==> config.mk <==
export PLATFORM = asap7
export DESIGN_NAME = irq_pending_ctrl
export DESIGN_NICKNAME = d
export VERILOG_FILES = /design/src/rtl/irq_pending_ctrl.sv
export SDC_FILE = /design/constraint.sdc
export NUM_CORES = 1
export LEC_CHECK = 0
export BUFFER_PORTS_ARGS = -buffer_cell BUFx2_ASAP7_75t_R
export CELL_PAD_IN_SITES_DETAIL_PLACEMENT = 2
export CELL_PAD_IN_SITES_GLOBAL_PLACEMENT = 2
export CORE_MARGIN = 2
export CORE_UTILIZATION = 33
export CORNER = WC
export CTS_CLUSTER_DIAMETER = 30
export CTS_CLUSTER_SIZE = 8
export DETAILED_ROUTE_END_ITERATION = 10
export PLACE_DENSITY = 0.93
export SLEW_MARGIN = 20
export SYNTH_ARGS = -nofsm -noshare
export SYNTH_HDL_FRONTEND = slang
export SYNTH_SLANG_ARGS = --single-unit
==> constraint.sdc <==
# times in ps, capacitances in fF
create_clock -name clk -period 750 [get_ports clk]
set_input_delay 75 -clock clk [delete_from_list [all_inputs] [get_ports clk]]
set_output_delay 75 -clock clk [all_outputs]
set_load 1 [all_outputs]
==> src/rtl/irq_pending_ctrl.sv <==
// rtl/irq_pending_ctrl.sv - interrupt request capture, masking and one-at-a-time ID presentation
//
// Latches eight raw request lines into a pending register and applies a
// software mask. Presents the highest-index eligible request as a 3-bit ID
// with a valid/ack handshake. The pending bit of the presented ID is cleared
// on acknowledge.
//
// Configuration macro: IRQ_EDGE_DETECT_EN
//   defined   - an event is a rising edge of req (req & ~previous req)
//   undefined - an event is the level of req (re-pends while high)
//
// Ports:
//   clk        in   1  rising-edge clock
//   rst        in   1  synchronous active-high reset
//   req        in   8  raw request lines, bit n = source n
//   mask_wr    in   1  load mask_in into the mask register this cycle
//   mask_in    in   8  new mask value, 1 = source blocked
//   mask       out  8  current mask register
//   pending    out  8  current pending register
//   irq_valid  out  1  irq_id is presenting a request
//   irq_id     out  3  index of the presented request
//   irq_ack    in   1  consumer accepts the presented request
//   overflow   out  1  one-cycle pulse: event merged into an already-pending source

module irq_pending_ctrl (
  input  logic       clk,
  input  logic       rst,
  input  logic [7:0] req,
  input  logic       mask_wr,
  input  logic [7:0] mask_in,
  output logic [7:0] mask,
  output logic [7:0] pending,
  output logic       irq_valid,
  output logic [2:0] irq_id,
  input  logic       irq_ack,
  output logic       overflow
);

  typedef enum logic {
    S_IDLE    = 1'b0,
    S_PRESENT = 1'b1
  } state_e;

  state_e     state_q, state_d;
  logic [7:0] pending_q, pending_d;
  logic [7:0] mask_q, mask_d;
  logic [2:0] irq_id_q, irq_id_d;
  logic       overflow_q, overflow_d;

  logic [7:0] event_w;
  logic [7:0] clr_w;
  logic [7:0] eligible_w;
  logic [2:0] sel_w;
  logic       any_eligible_w;
  logic       handshake_w;

`ifdef IRQ_EDGE_DETECT_EN
  // Previous request levels; reset to 0 so a line held high through reset
  // release still produces exactly one event.
  logic [7:0] req_prev_q;

  always_ff @(posedge clk) begin
    if (rst) begin
      req_prev_q <= 8'h00;
    end else begin
      req_prev_q <= req;
    end
  end

  assign event_w = req & ~req_prev_q;
`else
  assign event_w = req;
`endif

  assign handshake_w = (state_q == S_PRESENT) && irq_ack;

  // Only the presented bit is cleared, and only on a real handshake.
  assign clr_w = handshake_w ? (8'd1 << irq_id_q) : 8'd0;

  assign eligible_w     = pending_q & ~mask_q;
  assign any_eligible_w = |eligible_w;

  // Highest set index wins: later loop iterations overwrite earlier ones.
  always_comb begin
    sel_w = 3'd0;
    for (int i = 0; i < 8; i++) begin
      if (eligible_w[i]) begin
        sel_w = i[2:0];
      end
    end
  end

  always_comb begin
    // Set after clear, so a same-cycle event keeps the bit pending.
    pending_d  = (pending_q & ~clr_w) | event_w;
    overflow_d = |(event_w & pending_q & ~clr_w);
    mask_d     = mask_wr ? mask_in : mask_q;
  end

  always_comb begin
    state_d  = state_q;
    irq_id_d = irq_id_q;
    case (state_q)
      S_IDLE: begin
        // Selection uses the registered mask, so a mask write landing this
        // cycle only affects the next selection.
        if (any_eligible_w) begin
          irq_id_d = sel_w;
          state_d  = S_PRESENT;
        end
      end
      S_PRESENT: begin
        // No preemption and no retraction: only an ack leaves this state.
        if (irq_ack) begin
          state_d = S_IDLE;
        end
      end
      default: begin
        state_d = S_IDLE;
      end
    endcase
  end

  always_ff @(posedge clk) begin
    if (rst) begin
      state_q    <= S_IDLE;
      pending_q  <= 8'h00;
      mask_q     <= 8'h00;
      irq_id_q   <= 3'd0;
      overflow_q <= 1'b0;
    end else begin
      state_q    <= state_d;
      pending_q  <= pending_d;
      mask_q     <= mask_d;
      irq_id_q   <= irq_id_d;
      overflow_q <= overflow_d;
    end
  end

  assign mask      = mask_q;
  assign pending   = pending_q;
  assign irq_valid = (state_q == S_PRESENT);
  assign irq_id    = irq_id_q;
  assign overflow  = overflow_q;

endmodule

## Yosys cells after proc, flatten, opt, wreduce, memory -nomap -nowiden

Cells that the tools add are included.

- Shift-type cells: 1
- Multiplexer cells: 11
- Bitwise operators: 8
- Reduce and logical (&&, ||, !) cells: 4

Operators by type and width:

| kind | count |
|---|---|
| $and A8 B8 Y8 | 4 |
| $not A8 Y8 | 2 |
| $reduce_or A8 Y1 | 2 |
| $mux W3 | 4 |
| $mux W8 | 1 |
| $or A8 B8 Y8 | 1 |
| $shl A1 B3 Y8 const A | 1 |
| $mux W2 | 2 |
| $mux W1 | 3 |
| $pmux W1 S2 | 1 |
| $reduce_and A2 Y1 | 1 |
| $logic_and A1 B1 Y1 | 1 |
| $not A1 Y1 | 1 |

- Register bits after elaboration: 21
- Input port bits: 20
- Output and inout bits: 21
- Logic and storage cells: 29

## Logic depth before layout (Yosys ltp)

Gate-level depths: netlist of run 1.

- Word-level depth: 9
- Mapped depth: 6
- Depth with buffers taken out: 5

## Worst setup path after synthesis of run 1

No wires, ideal clock.

- Path kind: register to register
- Start: register pending_q[2] (netlist: pending[2])
- End: register irq_id_q[0] (netlist: irq_id[0])
- Setup time: 7.9 ps
- Arrival time: 350.6 ps
- Data required time: 742.1 ps
- Path slack: 391.5 ps
- Cell stages (with the launch flop): 7
- Buffers on the path: 1
- Period minus slack after synthesis: 358.5 ps
- Path through: DFFHQNx1 > INVx3 > AO22x2 > OR5x1 > AO21x1 > OA211x2 > BUFx6f

- Cells in the longest elaborated chain, start to end: 7
- Elaborated cells between the ends (all ways): 9
- Those cells by class: mux (6); bitwise (1); reduce/logical (2)

RTL lines:

| element | line | text |
|---|---|---|
| start, declared | 45 | `logic [7:0] pending_q, pending_d;` |
| start signal, assigned | 133 | `pending_q <= pending_d;` |
| $and A8 B8 Y8 (*) | 80 | `assign eligible_w = pending_q & ~mask_q;` |
| $mux W2 (2 in series) | 87 | `if (eligible_w[i]) begin` |
| $mux W3 (4 in series) | 87 |  |
| end signal, assigned | 135 | `irq_id_q <= irq_id_d;` |
| end, declared | 47 | `logic [2:0] irq_id_q, irq_id_d;` |

Every way passes the cells marked *; elsewhere a longest branch is shown, timed or not.
A chain may end at the register's enable or synchronous reset.

## Worst setup path in the final report of run 1

- Start: register state_q (netlist: irq_valid)
- End: output irq_valid

RTL lines:

| element | line | text |
|---|---|---|
| start, declared | 44 | `state_e state_q, state_d;` |
| start signal, assigned | 132 | `state_q <= state_d;` |
| end, declared | 33 | `output logic irq_valid,` |

No word-level cell between the ends.

==> results.py, run 1 <==
metrics = {
    "route": {
        "wl_m2_um": 164,
        "first_pass_iters": 2,
        "wl_per_cell_um": 1.89,
        "drc": 0,
        "drt-total-wl_um": 407,
        "dr_wl_m3_um": 177,
        "drt-initial-drc-count": 17,
        "vias_per_cell": 5.77,
        "m4_length_um": 50,
        "antenna_left": 0,
        "vias": 1241,
    },
    "pwr": {
        "sw_frac_of_total": 0.295,
        "p_per_area_nw_per_um2": 2930,
        "internal_power_uw": 40.6,
        "p_seq_frac": 0.524,
        "ir_drop_mv": 0.584,
        "cellLeakagePower_uw": 0.203,
        "switchingPower_uw": 17.1,
        "comb_power_share": 0.267,
        "clockPowerShare": 0.209,
        "totalPowerFinal_uw": 57.9,
    },
    "die": {
        "fp.dieW_um": 11.0,
        "rows": 25,
        "pin_count": 41,
        "start_util": 0.347,
        "fp.dieArea_um2": 121,
        "core_area_um2": 46.7,
        "die_h_um": 11.0,
    },
    "timing": {
        "max_slew_margin": 0.458,
        "finalHoldViolations": 0,
        "worst_slack_ps": 367,
        "final.setup_skew_ps": 6.10,
        "fin_setup_tns_ps": 0,
        "tightestPinTransition_ps": 174,
        "max_freq_mhz": 2610,
        "rsz0062_at_grt": "no",
        "fin_crit_ps": 383,
        "maxSlewViolCount": 0,
        "fin_crit_sh": 0.510,
        "finalSetupViolations": 0,
    },
    "cts": {
        "postCtsHoldBufs": 0,
        "clk_pin_slew_ps": 55,
        "cts_htree_levels": 1,
        "numCtsBuffers": 3,
        "clkSinkCount": 21,
        "cts_root_buf": "BUFx2",
        "cts_buffer_depth": 2,
        "clock_latency_ps": 69,
        "cts_tree": "built",
        "cts_setup_buffers": 0,
        "post_cts_resized": 0,
    },
    "worst_setup_path": {
        "crit_required_ps": 675,
        "reg2reg_depth": 5,
        "timing.rr.start": "irq_valid",
        "r2r_end": "overflow",
        "critPathKind": "register to output pin",
        "worstPathCellList": "INVx1 -> BUFx2",
        "start_kind": "register",
        "cpLargestDelayFamily": "flip-flops",
        "worst-path-buf-inv": 2,
        "critPathMaxFanout": 13,
        "cp_num_cells": 2,
        "critPathSlowestCell": "DFFHQNx1",
        "crit_end": "irq_valid",
        "worstPathArrival_ps": 308,
        "ff2ff_setup_slack_ps": 373,
        "slowest_delay_ps": 145,
        "worstSetupStartpoint": "irq_valid",
        "worstSetupEndpointType": "output pin",
    },
    "logic_synthesis": {
        "synth_top_cell_by_area": "DFFHQNx1",
        "synth.area.top_cells": "DFFHQNx1 (38%), OA211x2 (8.7%), NAND2x1 (6.5%)",
        "syn_nets": 155,
        "yosysTopAreaCellShare": 0.379,
        "synth_warnings": 1,
        "synth_seq_cells": 21,
        "postSynthCellCount": 135,
        "synthArstFlopShare": 0,
        "yosysUniqueCellTypes": 24,
        "synth_common_cells": "INVx1 (22), DFFHQNx1 (21), BUFx2 (13)",
        "avgSynthCellArea_um2": 0.120,
        "yosys_most_used_dff": "DFFHQNx1",
        "syn_area_um2": 16.2,
        "seq_area_frac_synth": 0.379,
        "yosys.cell_count.top_type": "INVx1",
    },
    "status": {
        "outcome": "finished clean",
    },
    "place": {
        "io_buffers": 40,
        "dp.cells": 211,
        "hpwl_um": 350,
        "pre_cts_slack_ps": 378,
        "gp_congestion": 0.518,
    },
    "global_routing": {
        "grt_pass1_wl_um": 645,
        "grt_usage": 0.0411,
        "grt_overflow": 0,
        "grt_start_max_net_pins": 20,
        "grt_pass1_vias": 1294,
    },
    "finish": {
        "drive_gt1_frac": 0.503,
        "diodes": 0,
        "layout.cells.non_filler": 215,
        "utilization": 0.423,
        "num-fill-cells": 322,
        "nNetsFinal": 186,
        "synthToLayoutAreaGrowth_pct": 22.1,
    },
    "flow_run": {
        "drv_cap": 0,
    },
    "min_path": {
        "worstHoldPathType": "input port to register",
        "holdPathStages": 2,
    },
}
[layout make-up]
type / count / area (µm²) / area share
sequential: 21 / 6.12 / 0.310
timing repair buffer: 40 / 2.92 / 0.148
tap: 50 / 1.46 / 0.0739
inverter: 31 / 1.52 / 0.0768
clock buffer: 4 / 0.292 / 0.0148
multi-input combinational: 69 / 7.44 / 0.377
[layer usage]
| metal | share of wire | vias to the layer above | global-route usage |
|---|---|---|---|
| M1 | - | 507 | - |
| M2 | 0.40 | 653 | 0.0814 |
| M3 | 0.43 | 65 | 0.0787 |
| M4 | 0.12 | 16 | 0.0285 |
| M5 | 0.037 | 0 | 0.0121 |
| M6 | 0 | 0 | 0 |
| M7 | 0 | - | 0 |
[worst reg2reg max path: cells and delay by family, from the launching register on]
family,cells,stage delay (ps)
AO/OA/AOI/OAI,4,172
flip-flops,1,141
AND/OR/NAND/NOR,1,68
[worst min-delay path by stage]
stage | startpoint | endpoint | slack (ps)
2_1_floorplan | rst | irq_id[2] | 66
3_3_place_gp | rst | irq_id[2] | 98
3_5_place_dp | rst | irq_id[2] | 100
4_1_cts | rst | irq_id[2] | 13
5_1_grt | rst | irq_id[2] | 12
6_report | rst | irq_id[2] | 14
[cell families after synthesis]
| group | share of synthesized area |
|---|---|
| AO/OA/AOI/OAI | 0.282 |
| buffers and inverters | 0.161 |
| AND/OR/NAND/NOR | 0.178 |
| flip-flops | 0.379 |
[sequential cells by signal (all words and copies together) (netlist names)]
signal / count
mask: 8
pending: 8
irq_id: 3
irq_valid: 1
overflow: 1
[cells in the final DEF (no fill, tap or decap)]
cell type	instances
INVx1	22
INVx3	2
AOI21x1	1
AO32x1	2
AOI211x1	2
AO22x2	1
AOI22x1	1
OA31x2	1
NOR2x1	1
OR4x1	3
NAND2x1	12
OR5x1	4
AO22x1	2
AO21x1	5
INVx2	7
AND3x1	1
AND2x2	8
OA211x2	12
DFFHQNx1	21
OR3x1	2
BUFx2	44
OA21x2	8
AO221x1	3
[power by group through the flow]
stage	combinational, µW	clock (µW)	sequential (µW)
after floorplan	12.1	0	30.8
after global placement	15.4	0	31.3
after detailed placement	15.8	0	31.4
after CTS	15.8	12.3	30.4
after global routing	16.5	12.9	30.6
final	15.4	12.1	30.4
[stage by stage]
step	cell area [µm²]	hold slack, ps
2_1_floorplan	16.2	66.3
3_3_place_gp	19.4	97.5
3_5_place_dp	19.4	100
4_1_cts	19.7	13.1
5_1_grt	19.7	11.9
6_report	19.7	14.4
No activity file was read; power rests on OpenSTA's default activity.
==> run 2, diff against run 1 <==
Settings changed: CORE_UTILIZATION 33 to 28, PLACE_DENSITY 0.93 to 0.85.
Clock period 750 ps to 330 ps, I/O delays scaled along.
==> run 2 against run 1 <==
Net effect:
- the flow now finishes with violations (setup timing)
- setup slack worse by 390 ps
- clock skew up 2.2 ps
- combinational power rose to 3.1 times the previous value
- sequential share of layout area down 4.4 points
- routed wire length up 22%
- core utilization down 0.35 points
- worst hold slack worse by 8.6 ps
- sequential power up 120%
- die area up 11%
- critical path depth up 3
- clock power rose to 4.2 times the previous value
- clock-buffer cell count unchanged
- largest power group unchanged
==> results.py, run 2 (same netlist as run 1, synthesis figures left out) <==
metrics = {
    "status": {
        "outcome": "finished, violations left",
        "failed_checks": "setup timing",
    },
    "route": {
        "drt-initial-drc-count": 27,
        "dr_wl_m3_um": 233,
        "wl_m2_um": 189,
        "route.top_layer_used": "M5",
        "m4_length_um": 59,
        "antenna_left": 0,
        "drt-total-wl_um": 498,
        "vias": 1429,
        "first_pass_iters": 2,
        "drc": 0,
        "vias_per_cell": 5.60,
        "wl_per_cell_um": 1.95,
    },
    "worst_setup_path": {
        "crit_required_ps": 408,
        "critPathMaxFanout": 5,
        "timing.rr.start": "irq_id[1]",
        "worstPathArrival_ps": 427,
        "crit_end": "overflow",
        "worstSetupStartpoint": "irq_id[1]",
        "r2r_end": "overflow",
        "critPathKind": "register to register",
        "worstSetupEndpointType": "register",
        "start_kind": "register",
        "ff2ff_setup_slack_ps": -19,
        "reg2reg_depth": 5,
    },
    "pwr": {
        "ir_drop_mv": 1.65,
        "cellLeakagePower_uw": 0.255,
        "p_per_area_nw_per_um2": 7240,
    },
    "place": {
        "io_buffers": 40,
        "gp_congestion": 0.552,
        "dp.cells": 241,
        "dpl_cell_area_um2": 21.5,
        "pre_cts_slack_ps": -13.2,
        "hpwl_um": 412,
    },
    "global_routing": {
        "grt_pass1_wl_um": 748,
        "grt_start_max_net_pins": 20,
        "grt_pass1_vias": 1493,
        "grt_usage": 0.0441,
        "grt_overflow": 0,
    },
    "timing": {
        "max_freq_mhz": 2860,
        "fin_crit_sh": 1.06,
        "fin_crit_ps": 349,
        "finalSetupViolations": 4,
        "fin_setup_tns_ps": -43.3,
        "final.setup_skew_ps": 8.29,
        "max_slew_margin": 0.454,
        "maxSlewViolCount": 0,
        "tightestPinTransition_ps": 175,
        "finalHoldViolations": 0,
        "rsz0062_at_grt": "yes",
        "worst_slack_ps": -19.5,
    },
    "cts": {
        "clock_latency_ps": 74,
        "clkSinkCount": 21,
        "numCtsBuffers": 3,
        "clk_pin_slew_ps": 65,
        "cts_buffer_depth": 2,
        "cts_htree_levels": 1,
        "cts_root_buf": "BUFx2",
        "cts_tree": "built",
    },
    "finish": {
        "layout.cells.non_filler": 255,
        "layout_common_cells": "BUFx2 (74), DFFHQNx1 (21), INVx1 (20), NAND2x1 (12), OA211x2 (12)",
        "final_area_um2": 23.0,
        "synthToLayoutAreaGrowth_pct": 42.0,
        "nNetsFinal": 222,
        "mostFrequentLayoutCell": "BUFx2",
        "diodes": 0,
        "drive_gt1_frac": 0.607,
    },
    "min_path": {
        "worstHoldPathType": "input port to register",
    },
    "die": {
        "start_util": 0.295,
        "die_h_um": 11.6,
        "fp.dieArea_um2": 135,
        "pin_count": 41,
        "rows": 27,
        "core_area_um2": 54.7,
        "fp.dieW_um": 11.6,
    },
    "flow_run": {
        "drv_cap": 0,
    },
}
==> run 2: cell types whose count changed in the layout (fill, tap and decap cells not counted), sizes merged <==
cell	previous run	this run
BUF	44	80
==> run 2: repair_timing <==
| action | 4_1_cts | 5_1_grt |
|---|---|---|
| setup buffers | 2 | 0 |
| hold endpoints to repair | 8 | 0 |
| hold buffers | 8 | 0 |
| endpoints found under the setup margin | 6 | 7 |
| resized for setup | 4 | 4 |
| pin swaps | 2 | 3 |
==> run 2: where the power goes <==
part / total, µW / internal (µW) / switching [µW]
clock: 51.4 / 31.1 / 20.2
sequential: 67.6 / 64.0 / 3.58
combinational: 47.2 / 26.1 / 20.9
==> run 2: worst min path at each step <==
stage | to | from | slack [ps] | depth (start not counted)
global placement | irq_id[2] | rst | 57 | 2
finish | pending[4] | req[4] | 6 | 3
detailed placement | irq_id[2] | rst | 59 | 2
CTS | pending[4] | req[4] | 5 | 3
floorplan | irq_id[2] | rst | 24 | 1
global route | pending[4] | req[4] | 0.7 | 3
==> run 2: worst max-delay path: stages (launching register included) <==
cell      delay [ps]
DFFHQNx1         118
OR3x1             63
OA31x2            42
AO32x1            47
AO221x1           48
OA21x2            37
==> run 2: metrics by stage <==
stage	total power (µW)	hold slack [ps]	util
3_5_place_dp	115	58.6	0.392
6_report	166	5.87	0.420
4_1_cts	167	5.34	0.419
3_3_place_gp	113	56.9	0.392
5_1_grt	171	0.734	0.420
2_1_floorplan	97.4	24.3	-
==> run 2: final cells by class <==
| class | instances | area (µm²) |
|---|---|---|
| Fill cell | 396 | 31.8 |
| Multi-Input combinational cell | 69 | 7.45 |
| Sequential cell | 21 | 6.12 |
| Timing Repair Buffer | 76 | 5.61 |
| Tap cell | 54 | 1.57 |
| Inverter | 31 | 1.55 |
| Clock buffer | 4 | 0.656 |
==> run 2: routing by layer <==
layer  global-route usage  vias to the layer above
M1                      -                      579
M2                 0.0832                      762
M3                 0.0881                       70
M4                 0.0311                       18
M5                 0.0130                        0
M6                      0                        0
M7                      0                        -
